<file path="src/rtl/vector_frame_sched.sv">
// Frame scheduler for the vector display engine: walks the enabled display-list
// sources in priority order each refresh tick, launching one list at a time.
module vector_frame_sched #(
    parameter int NSRC         = 4,
    parameter int ADDRESSWIDTH = 16,
    parameter int TIMEOUT      = 65536
) (
    input  logic                         clk,
    input  logic                         rst,
    input  logic                         frame_tick,
    input  logic [NSRC-1:0]              src_en,
    input  logic [NSRC*ADDRESSWIDTH-1:0] src_base,
    input  logic                         halt_flag,
    output logic                         go_flag,
    output logic [ADDRESSWIDTH-1:0]      start_addr,
    output logic [$clog2(NSRC)-1:0]      cur_src,
    output logic                         busy,
    output logic                         frame_done,
    output logic                         overrun,
    output logic                         timeout_err
);

    localparam int IW = $clog2(NSRC);
    localparam int TW = $clog2(TIMEOUT);
    localparam logic [IW-1:0] LAST_SRC = IW'(NSRC - 1);
    localparam logic [TW-1:0] TMAX     = TW'(TIMEOUT - 1);

    typedef enum logic [1:0] {IDLE, SCAN, WAIT, DONE} state_t;

    state_t                  state, state_nxt;
    logic [IW-1:0]           idx, idx_nxt;
    logic [NSRC-1:0]         en_q, en_q_nxt;
    logic [TW-1:0]           timer, timer_nxt;
    logic                    go_nxt, busy_nxt, done_nxt, overrun_nxt, tmo_nxt;
    logic [ADDRESSWIDTH-1:0] start_nxt;
    logic [IW-1:0]           cur_nxt;

    always_comb begin
        state_nxt   = state;
        idx_nxt     = idx;
        en_q_nxt    = en_q;
        timer_nxt   = timer;
        go_nxt      = 1'b0;
        start_nxt   = start_addr;
        cur_nxt     = cur_src;
        done_nxt    = 1'b0;
        tmo_nxt     = 1'b0;
        overrun_nxt = overrun | (frame_tick && (state != IDLE));

        case (state)
            IDLE: begin
                if (frame_tick) begin
                    en_q_nxt  = src_en;
                    idx_nxt   = '0;
                    state_nxt = SCAN;
                end
            end
            SCAN: begin
                if (en_q[idx]) begin
                    start_nxt = src_base[int'(idx)*ADDRESSWIDTH +: ADDRESSWIDTH];
                    cur_nxt   = idx;
                    go_nxt    = 1'b1;
                    timer_nxt = '0;
                    state_nxt = WAIT;
                end else if (idx == LAST_SRC) begin
                    state_nxt = DONE;
                end else begin
                    idx_nxt = idx + IW'(1);
                end
            end
            WAIT: begin
                timer_nxt = timer + TW'(1);
                // A halt arriving on the watchdog's last cycle still counts as a clean finish.
                if (halt_flag || (timer == TMAX)) begin
                    tmo_nxt = !halt_flag;
                    if (idx == LAST_SRC) begin
                        state_nxt = DONE;
                    end else begin
                        idx_nxt   = idx + IW'(1);
                        state_nxt = SCAN;
                    end
                end
            end
            DONE: begin
                // Two cycles here: the first raises frame_done, the second shows it.
                if (frame_done) state_nxt = IDLE;
                else            done_nxt  = 1'b1;
            end
            default: state_nxt = IDLE;
        endcase

        busy_nxt = (state_nxt != IDLE);
    end

    always_ff @(posedge clk) begin
        if (rst) begin
            state       <= IDLE;
            idx         <= '0;
            en_q        <= '0;
            timer       <= '0;
            go_flag     <= 1'b0;
            start_addr  <= '0;
            cur_src     <= '0;
            busy        <= 1'b0;
            frame_done  <= 1'b0;
            overrun     <= 1'b0;
            timeout_err <= 1'b0;
        end else begin
            state       <= state_nxt;
            idx         <= idx_nxt;
            en_q        <= en_q_nxt;
            timer       <= timer_nxt;
            go_flag     <= go_nxt;
            start_addr  <= start_nxt;
            cur_src     <= cur_nxt;
            busy        <= busy_nxt;
            frame_done  <= done_nxt;
            overrun     <= overrun_nxt;
            timeout_err <= tmo_nxt;
        end
    end

endmodule

</file>
<file path="config.mk">
export PLATFORM = asap7
export DESIGN_NAME = vector_frame_sched
export DESIGN_NICKNAME = d
export VERILOG_FILES = /design/src/rtl/vector_frame_sched.sv
export SDC_FILE = /design/constraint.sdc
export NUM_CORES = 1
export LEC_CHECK = 0
export BUFFER_PORTS_ARGS = -buffer_cell BUFx2_ASAP7_75t_R
export CAP_MARGIN = 40
export CORE_MARGIN = 2.5
export CORE_UTILIZATION = 45
export CORNER = TC
export DETAILED_ROUTE_END_ITERATION = 7
export PLACE_DENSITY_LB_ADDON = 0.3
export SYNTH_ARGS = -nofsm -noshare
export SYNTH_HDL_FRONTEND = slang
export SYNTH_SLANG_ARGS = --single-unit
</file>
<file path="constraint.sdc">
# times in ps, capacitances in fF
create_clock -name clk -period 330 [get_ports clk]
set_input_delay 49.5 -clock clk [delete_from_list [all_inputs] [get_ports clk]]
set_output_delay 49.5 -clock clk [all_outputs]
set_load 5 [all_outputs]
</file>
<file path="asap7_excerpts/config.mk">
# Excerpt of asap7/config.mk
# A value set with ?= is a default, which the design's own settings replace.
export DONT_USE_CELLS          = *x1p*_ASAP7* *xp*_ASAP7*
export DONT_USE_CELLS          += SDF* ICG*
export MIN_ROUTING_LAYER       ?= M2
export MIN_CLK_ROUTING_LAYER   ?= M4
export MAX_ROUTING_LAYER       ?= M7
</file>
<file path="asap7_excerpts/tech.lef">
# Excerpt of asap7/lef/asap7_tech_1x_201209.lef
LAYER M2
  TYPE ROUTING ;
  DIRECTION HORIZONTAL ;
  WIDTH 0.018 ;
  PITCH 0.045 0.036 ;
END M2
LAYER M3
  TYPE ROUTING ;
  DIRECTION VERTICAL ;
  PITCH 0.036 ;
  WIDTH 0.018 ;
END M3
LAYER M4
  TYPE ROUTING ;
  DIRECTION HORIZONTAL ;
  PITCH 0.048 ;
  WIDTH 0.024 ;
END M4
LAYER M5
  TYPE ROUTING ;
  DIRECTION VERTICAL ;
  PITCH 0.048 ;
  WIDTH 0.024 ;
END M5
LAYER M6
  TYPE ROUTING ;
  DIRECTION HORIZONTAL ;
  PITCH 0.064 ;
  WIDTH 0.032 ;
END M6
LAYER M7
  TYPE ROUTING ;
  DIRECTION VERTICAL ;
  PITCH 0.064 ;
  WIDTH 0.032 ;
  TYPE ROUTING ;
  DIRECTION VERTICAL ;
END M7
# Excerpt of asap7/lef/asap7sc7p5t_28_R_1x_220121a.lef
SITE asap7sc7p5t
  CLASS CORE ;
  SIZE 0.054 BY 0.270 ;
END asap7sc7p5t
</file>
<file path="asap7_excerpts/setRC.tcl">
# Excerpt of asap7/setRC.tcl
# kohm/um and fF/um, for estimates until the routed wires are extracted.
set_layer_rc -layer M2 -resistance 4.62311E-02 -capacitance 1.84542E-01
set_layer_rc -layer M3 -resistance 3.63251E-02 -capacitance 1.53955E-01
set_layer_rc -layer M4 -resistance 2.03083E-02 -capacitance 1.89434E-01
set_layer_rc -layer M5 -resistance 1.93005E-02 -capacitance 1.71593E-01
set_layer_rc -layer M6 -resistance 1.18619E-02 -capacitance 1.76146E-01
set_layer_rc -layer M7 -resistance 1.25311E-02 -capacitance 1.47030E-01
set_wire_rc -signal -resistance 3.23151E-02 -capacitance 1.73323E-01
set_wire_rc -clock -resistance 5.13971E-02 -capacitance 1.44549E-01
</file>
<file path="asap7_excerpts/cells.lib">
/* Parts of the Liberty data used for synthesis and timing (excerpt, values as in the source). It
   holds, for a selection of cell families, the type with the most instances after synthesis. Some
   cells of the worst setup path after synthesis are included. Some of that path's arcs have their
   delay table, with only the index points near the path's slews and loads. Units and nominal
   conditions, the same in each file, are given once. Other cells, attributes and tables are
   omitted. */
/* asap7/lib/NLDM/asap7sc7p5t_INVBUF_RVT_TT_nldm_220122.lib.gz */
library (asap7sc7p5t_INVBUF_RVT_TT_nldm_211120) {
  delay_model : table_lookup;
  capacitive_load_unit (1,ff);
  leakage_power_unit : "1pW";
  time_unit : "1ps";
  voltage_unit : "1V";
  nom_temperature : 25;
  nom_voltage : 0.7;
  operating_conditions (PVT_0P7V_25C) {
    process : 1;
    temperature : 25;
    voltage : 0.7;
  }
  lu_table_template (delay_template_7x7_x1) {
    variable_1 : input_net_transition;
    variable_2 : total_output_net_capacitance;
  }
  cell (BUFx2_ASAP7_75t_R) {
    area : 0.0729;
    leakage_power () {
      value : 136.426;
    }
    pin (Y) {
      direction : output;
      function : "A";
    }
    pin (A) {
      direction : input;
      capacitance : 0.534279;
    }
  }
  cell (BUFx6f_ASAP7_75t_R) {
    area : 0.1458;
    pin (Y) {
      direction : output;
      function : "A";
      timing () {
        related_pin : "A";
        timing_sense : positive_unate;
        timing_type : combinational;
        cell_fall (delay_template_7x7_x1) {
          index_1 ("20, 40");
          index_2 ("2.88, 5.76, 11.52");
          values ( \
            "21.2604, 23.4789, 27.2467", \
            "27.2737, 29.6023, 33.501" \
          );
        }
      }
    }
    pin (A) {
      direction : input;
      capacitance : 1.20287;
    }
  }
  cell (INVx1_ASAP7_75t_R) {
    area : 0.04374;
    leakage_power () {
      value : 51.1588;
    }
    pin (Y) {
      direction : output;
      function : "!A";
    }
    pin (A) {
      direction : input;
      capacitance : 0.619928;
    }
  }
}
/* asap7/lib/NLDM/asap7sc7p5t_OA_RVT_TT_nldm_211120.lib.gz */
library (asap7sc7p5t_OA_RVT_TT_nldm_211120) {
  lu_table_template (delay_template_7x7_x1) {
    variable_1 : input_net_transition;
    variable_2 : total_output_net_capacitance;
  }
  cell (OA211x2_ASAP7_75t_R) {
    area : 0.11664;
    leakage_power () {
      value : 158.446;
    }
    pin (Y) {
      direction : output;
      function : "(A1 * B * C) + (A2 * B * C)";
    }
    pin (A1) {
      direction : input;
      capacitance : 0.488092;
    }
    pin (A2) {
      direction : input;
      capacitance : 0.516908;
    }
    pin (B) {
      direction : input;
      capacitance : 0.393812;
    }
    pin (C) {
      direction : input;
      capacitance : 0.404454;
    }
  }
  cell (OA21x2_ASAP7_75t_R) {
    area : 0.10206;
    pin (Y) {
      direction : output;
      function : "(A1 * B) + (A2 * B)";
      timing () {
        related_pin : "A2";
        timing_sense : positive_unate;
        timing_type : combinational;
        cell_rise (delay_template_7x7_x1) {
          index_1 ("5, 10, 20");
          index_2 ("1.44, 2.88");
          values ( \
            "20.4887, 24.1613", \
            "21.9589, 25.6327", \
            "25.0815, 28.7889" \
          );
        }
      }
    }
    pin (A1) {
      direction : input;
      capacitance : 0.554684;
    }
    pin (A2) {
      direction : input;
      capacitance : 0.584891;
    }
    pin (B) {
      direction : input;
      capacitance : 0.572654;
    }
  }
}
/* asap7/lib/NLDM/asap7sc7p5t_SEQ_RVT_TT_nldm_220123.lib */
library (asap7sc7p5t_SEQ_RVT_TT_nldm_220123) {
  lu_table_template (delay_template_7x7) {
    variable_1 : input_net_transition;
    variable_2 : total_output_net_capacitance;
  }
  cell (DFFHQNx1_ASAP7_75t_R) {
    area : 0.2916;
    leakage_power () {
      value : 229.737;
    }
    pin (QN) {
      direction : output;
      function : "IQN";
      timing () {
        related_pin : "CLK";
        timing_sense : non_unate;
        timing_type : rising_edge;
        cell_fall (delay_template_7x7) {
          index_1 ("5, 10");
          index_2 ("2.88, 5.76");
          values ( \
            "58.9449, 71.3712", \
            "60.6831, 73.1098" \
          );
        }
      }
    }
    pin (CLK) {
      direction : input;
      capacitance : 0.474736;
    }
    pin (D) {
      direction : input;
      capacitance : 0.558822;
    }
    ff (IQN,IQNN) {
      clocked_on : "CLK";
      next_state : "!D";
    }
  }
}
/* asap7/lib/NLDM/asap7sc7p5t_SIMPLE_RVT_TT_nldm_211120.lib.gz */
library (asap7sc7p5t_SIMPLE_RVT_TT_nldm_211120) {
  lu_table_template (delay_template_7x7_x1) {
    variable_1 : input_net_transition;
    variable_2 : total_output_net_capacitance;
  }
  cell (NAND2x1_ASAP7_75t_R) {
    area : 0.08748;
    leakage_power () {
      value : 91.2355;
    }
    pin (Y) {
      direction : output;
      function : "(!A) + (!B)";
    }
    pin (A) {
      direction : input;
      capacitance : 0.990183;
    }
    pin (B) {
      direction : input;
      capacitance : 0.990331;
    }
  }
  cell (NOR2x1_ASAP7_75t_R) {
    area : 0.08748;
    pin (Y) {
      direction : output;
      function : "(!A * !B)";
      timing () {
        related_pin : "B";
        timing_sense : negative_unate;
        timing_type : combinational;
        cell_rise (delay_template_7x7_x1) {
          index_1 ("20, 40, 80");
          index_2 ("0.72, 1.44");
          values ( \
            "12.2779, 15.8252", \
            "15.6756, 20.4139", \
            "19.9003, 26.358" \
          );
        }
      }
    }
    pin (A) {
      direction : input;
      capacitance : 1.00136;
    }
    pin (B) {
      direction : input;
      capacitance : 1.01718;
    }
  }
  cell (OR3x1_ASAP7_75t_R) {
    area : 0.08748;
    pin (Y) {
      direction : output;
      function : "(A) + (B) + (C)";
      timing () {
        related_pin : "A";
        timing_sense : positive_unate;
        timing_type : combinational;
        cell_fall (delay_template_7x7_x1) {
          index_1 ("5, 10, 20, 40");
          index_2 ("2.88, 5.76, 11.52");
          values ( \
            "35.2803, 45.5561, 64.7056", \
            "36.3023, 46.604, 65.7187", \
            "39.1567, 49.4658, 68.614", \
            "44.7739, 55.0552, 74.2353" \
          );
        }
      }
      timing () {
        related_pin : "C";
        timing_sense : positive_unate;
        timing_type : combinational;
        cell_fall (delay_template_7x7_x1) {
          index_1 ("10, 20, 40");
          index_2 ("0.72, 1.44, 2.88, 5.76");
          values ( \
            "29.074, 32.6708, 38.621, 48.8835", \
            "31.1625, 34.7543, 40.6799, 50.9759", \
            "34.8504, 38.4776, 44.4442, 54.7112" \
          );
        }
      }
    }
    pin (A) {
      direction : input;
      capacitance : 0.591509;
    }
    pin (B) {
      direction : input;
      capacitance : 0.553062;
    }
    pin (C) {
      direction : input;
      capacitance : 0.553348;
    }
  }
  cell (OR5x1_ASAP7_75t_R) {
    area : 0.11664;
    pin (Y) {
      direction : output;
      function : "(A) + (B) + (C) + (D) + (E)";
      timing () {
        related_pin : "B";
        timing_sense : positive_unate;
        timing_type : combinational;
        cell_fall (delay_template_7x7_x1) {
          index_1 ("40, 80");
          index_2 ("0.72, 1.44");
          values ( \
            "47.8563, 52.3407", \
            "55.5851, 60.2643" \
          );
        }
      }
    }
    pin (A) {
      direction : input;
      capacitance : 0.516661;
    }
    pin (B) {
      direction : input;
      capacitance : 0.469667;
    }
    pin (C) {
      direction : input;
      capacitance : 0.468006;
    }
    pin (D) {
      direction : input;
      capacitance : 0.468636;
    }
    pin (E) {
      direction : input;
      capacitance : 0.505944;
    }
  }
}
</file>
* Word-level counts from Yosys, hierarchy flattened
Cells that the tools add are included.
** Word-level totals
- Bits in registers :: 47
- Bits of input ports :: 72
- Output and inout port bits :: 23
- Logic and storage cells :: 62
** Cells by class
- $add $sub $neg :: 2
- Magnitude comparators :: 1
- Eq/ne operators :: 9
- Shift-type cells :: 1
- Mux-type cells :: 18
- Bitwise logic cells :: 5
- Reductions and logical operators :: 15
** Operators with widths (number)
- indexed part select 64 x 7 -> 16 bit :: 1
- case mux 16 bit (2 select lines) :: 1
- 2-to-1 mux 2 bit :: 10
- adder 16 x 1 -> 16 bit, second input constant :: 1
- equality test 16 bit, second input constant :: 1
- 2-to-1 mux 16 bit :: 1
- != test 2 bit, second input constant :: 4
- case mux 2 bit (4 select lines) :: 1
- equality test 2 bit, second input constant :: 3
- case mux 2 bit (3 select lines) :: 1
- AND reduction 2 bit :: 3
- nonzero test 2 bit :: 3
- NOT 1 bit :: 4
- AND reduction 4 bit :: 1
- OR reduction 2 bit :: 2
- < comparator 2 x 3 -> 1 bit, second input constant :: 1
- 2-to-1 mux 1 bit :: 3
- nonzero test 3 bit :: 1
- OR reduction 3 bit :: 1
- adder 2 x 1 -> 2 bit, second input constant :: 1
- binary-select mux 1 bit (select 2 bit) :: 1
- equality test 2 x 1 -> 1 bit, second input constant :: 1
- logical NOT 2 bit :: 1
- logical AND 1 bit :: 1
- 3 further kinds :: 3

* Longest topological paths before layout
- Word-level depth :: 5
- Depth in mapped cells :: 8
- Gate-level depth less buffers :: 6

* Least setup slack after synthesis
No wires, ideal clock.
- Path type :: reg-to-reg
- From :: register timer[1]
- To :: register timer[15]
- Library setup time :: 17.8 ps
- Data arrival time :: 274.2 ps
- Required time :: 312.2 ps
- Setup slack :: 37.9 ps
- Stages on the path, launching flop included :: 8
- Path buffers :: 1
- Clock period less this slack :: 292.1 ps
- Cells stage by stage :: DFFHQNx1 OR5x1 BUFx6f OR2x6 OR3x1 OR3x1 NOR2x1 OA21x2
** Between the ends
- Word-level cells in the longest chain between the ends :: 2
** RTL lines
- start, declared :: RTL line 33 : logic [TW-1:0] timer, timer_nxt;
- start signal, assigned :: RTL line 112 : timer <= timer_nxt;
- adder 16 x 1 -> 16 bit :: RTL line 72 : timer_nxt = timer + TW'(1);
- case mux 16 bit (2 select lines) :: RTL line 50 : case (state)
No other way between the ends.
A chain may end at the register's enable or synchronous reset.

* Worst setup path in the final report
- From :: register timer[8]
- To :: register idx[1]
** Between the ends
- Word-level cells in the longest chain between the ends :: 4
** RTL lines
- equality test 16 bit :: RTL line 74 : if (halt_flag || (timer == TMAX)) begin
- logical OR 1 bit :: RTL line 74
- != test 2 bit (no source line)
- AND reduction 4 bit (no source line)
- end signal, assigned :: RTL line 110 : idx <= idx_nxt;
- end, declared :: RTL line 31 : logic [IW-1:0] idx, idx_nxt;
No other way between the ends.

* The excerpt's cells in the synthesized netlist
** Instances and area
- INVx1 :: number 77, total area 3.368 um^2
- NAND2x1 :: number 50, total area 4.374 um^2
- DFFHQNx1 :: number 47, total area 13.705 um^2
- OA211x2 :: number 44, total area 5.132 um^2
- OA21x2 :: number 31, total area 3.164 um^2
- BUFx2 :: number 21, total area 1.531 um^2
- NOR2x1 :: number 13, total area 1.137 um^2
- OR3x1 :: number 8, total area 0.700 um^2
- OR5x1 :: number 3, total area 0.350 um^2
- BUFx6f :: number 1, total area 0.146 um^2
- other types (16) :: number 73, total area 8.704 um^2
- total :: number 368, total area 42.311 um^2

* Slew, load and delay along the worst setup path after synthesis
No wires, ideal clock.
** Start of the path
- Path type :: reg-to-reg
- Clock arrival at the launching flip-flop :: 0.0 ps
** Arc by arc
- DFFHQNx1 :: pins CLK->QN, edges rise->fall, input slew 0.0 ps, fanout 6, load capacitance 4.31 fF, cell delay 63.4 ps, arrival at the output 63.4 ps
- OR5x1 :: pins B->Y, edges fall->fall, input slew 44.0 ps, fanout 1, load capacitance 1.20 fF, cell delay 51.7 ps, arrival at the output 115.0 ps
- BUFx6f :: pins A->Y, edges fall->fall, input slew 20.1 ps, fanout 7, load capacitance 5.37 fF, cell delay 23.2 ps, arrival at the output 138.3 ps
- OR2x6 :: pins B->Y, edges fall->fall, input slew 10.9 ps, fanout 4, load capacitance 2.64 fF, cell delay 27.1 ps, arrival at the output 165.4 ps
- OR3x1 :: pins A->Y, edges fall->fall, input slew 11.0 ps, fanout 5, load capacitance 3.01 fF, cell delay 37.1 ps, arrival at the output 202.5 ps
- OR3x1 :: pins C->Y, edges fall->fall, input slew 27.5 ps, fanout 3, load capacitance 2.14 fF, cell delay 39.0 ps, arrival at the output 241.5 ps
- NOR2x1 :: pins B->Y, edges fall->rise, input slew 21.7 ps, fanout 1, load capacitance 0.58 fF, cell delay 11.9 ps, arrival at the output 253.4 ps
- OA21x2 :: pins A2->Y, edges rise->rise, input slew 13.7 ps, fanout 1, load capacitance 0.56 fF, cell delay 20.9 ps, arrival at the output 274.2 ps
** End of the path
- Data arrival time :: 274.2 ps
- Required time :: 312.2 ps
- Setup slack :: 37.9 ps

==> results.ini <==
[drt]
drt_iter0_markers = 59
num_vias = 3454
drcViolationCount = 0
wl_per_cell_microns = 1.97
via_per_inst = 6.53
final_antenna_net_count = 0
wirelength_microns = 1040
firstDrtPassIters = 3

[logic_synthesis]
synth_flop_cell = DFFHQNx1
synth_xor_area_share_pct = 0
synth_comb_area_leader = compound AO/OA/AOI/OAI gates
synth_area_sq_um = 42.3
yosys.area_share.adder_pct = 0
yosysWarnings = 1
syn-instance-count = 368
avgSynthCellArea_sq_um = 0.115
synthArstFlopShare_pct = 0
synth_seq_cells = 47
synth_simple_gate_area_share_pct = 22.1
ys_seq_area_share_pct = 32.4
synth_nets = 440
synth.distinct_cells = 26
synth_compound_area_share_pct = 33.2

[layout]
diodes = 0
fin_area_sq_um = 51.5
syn_to_final_growth_pct = 21.6
nets = 530
multiInputGateArea_sq_um = 23.4
fillCellCount = 519
regArea_sq_um = 13.7
drive_gt1_share_pct = 44.9
layout_commonest_cell = BUFx2
final_cell_mix = BUFx2, INVx1, NAND2x1, DFFHQNx1, OA211x2

[floorplanning]
io_pins = 95
die_y_microns = 14.7
start_util_pct = 46.6
dieArea_sq_um = 216
core-area_sq_um = 90.8
die_w_microns = 14.7
num_rows = 35

[clocking]
cts-root-buf = BUFx2
clk_pin_slew_ps = 47
cts-htree-levels = 2
clk_path_buf_depth = 2
holdBufCountCts = 0
cts_resized = 0
cts.sinks = 47
post-cts-setup-buffer-count = 0
cts_tree = done
numCtsBuffers = 5
insertion_delay_ps = 59

[min_path]
hold_path_class = input port to register
min_path_cells = 3

[power]
power_density_mw_per_mm2 = 7720
p_leak_nw = 46.0
vdd.ir_drop.worst_uv = 2710

[timing]
drv_slew = 0
fmax_mhz = 3350
worst_slack_ps = 31.2
tightest_slew_ps = 145
whs_ps = 10.3
period_needed_ps = 299
rsz0062_at_grt = false
final.setup.tns_ps = 0
maxSlewHeadroom_pct = 54.6
finClkSkew_ps = 6.87
final_hold_viol_count = 0
fin_crit_sh_pct = 90.5
finalSetupViolCount = 0

[setup_path]
reg2reg_depth = 6
critical_path_class = register to register
critPathRequiredTime_ps = 377
cp-end-kind = register
cp-start-kind = register
cp.arrival_ps = 345
critPathMaxFanout = 4

[placed_design]
portBuffers = 94
dp_hpwl_microns = 840
dp_slack_ps = 40.3
dpl_cell_area_sq_um = 50.5
gp_congestion = 0.567

[run]
maxCapViolCount = 0

[global_routing]
grt_pass1_vias = 3238
grt_use_total_pct = 5.81
overflow = 0
grt_max_degree = 54
grt_pass1_wl_microns = 1600

[run_status]
status = completed

-- critical path, stage by stage (launching register included) --
cell and delay (ps):
DFFHQNx1 74, OR5x1 55, OR4x1 52, OAI21x1 24, AO32x1 32, OA22x2 23
OA211x2 26
-- per-stage QoR --
step / util [%] / total power, W / cells
after global placement: 55.6 / 0.000299 / 521
final: 56.6 / 0.000397 / 529
after floorplan: - / 0.000271 / 368
after detailed placement: 55.6 / 0.000300 / 521
after global routing: 56.6 / 0.000409 / 529
after CTS: 56.6 / 0.000399 / 529
-- per-layer routing --
metal  GRT usage [%]  vias up  wire [microns]  share of wire [%]
M7                 0        -               0                  0
M6                 0        0               0                  0
M5              5.34        0             142                 14
M4              2.75       73             110                 11
M3              9.85      202             428                 41
M2              11.1     1767             361                 35
M1                 -     1412               -                  -
-- registers in the layout, summed over array words and instances, names as in the netlist --
signal	count
start_addr	16
timer	16
en_q	4
cur_src	2
idx	2
state	2
busy	1
frame_done	1
go_flag	1
overrun	1
timeout_err	1
-- synth_stat cells (7+ instances only) --
master	n	area, sq um
BUFx2	21	1.53
AND2x2	7	0.612
OA21x2	31	3.16
OR3x1	8	0.700
AND3x1	8	0.700
AOI211x1	16	2.80
NOR2x1	13	1.14
NAND2x1	50	4.37
OAI21x1	8	0.933
OA211x2	44	5.13
DFFHQNx1	47	13.7
INVx1	77	3.37
AO21x1	8	0.700
-- logic make-up after synthesis --
group	count (synthesis)
compound gates	117
buf+inv	101
flops	47
simple gates	103
-- area by class of cell --
type	count	area share (%)
Clock buffer	6	1.56
Sequential cell	47	26.7
Tap cell	70	3.97
Inverter	77	6.55
Clock inverter	2	0.283
Multi-Input combinational cell	220	45.5
Timing Repair Buffer	107	15.5
-- power by group --
part | internal, W | switching, W
logic | 0.0000506 | 0.0000547
registers | 0.000180 | 0.00000573
clock network | 0.0000480 | 0.0000577
-- path summary, 6_finish.rpt --
check	from	end	slack (ps)
min reg2reg	start_addr[3]$_SDFFE_PP0P_	start_addr[3]$_SDFFE_PP0P_	57
max	timer[8]$_SDFFE_PP0P_	idx[1]$_SDFFE_PP0P_	31
min	halt_flag	timeout_err$_SDFF_PP0_	10
max reg2reg	timer[8]$_SDFFE_PP0P_	idx[1]$_SDFFE_PP0P_	31
Note: power is estimated with default switching activity, not from simulation.
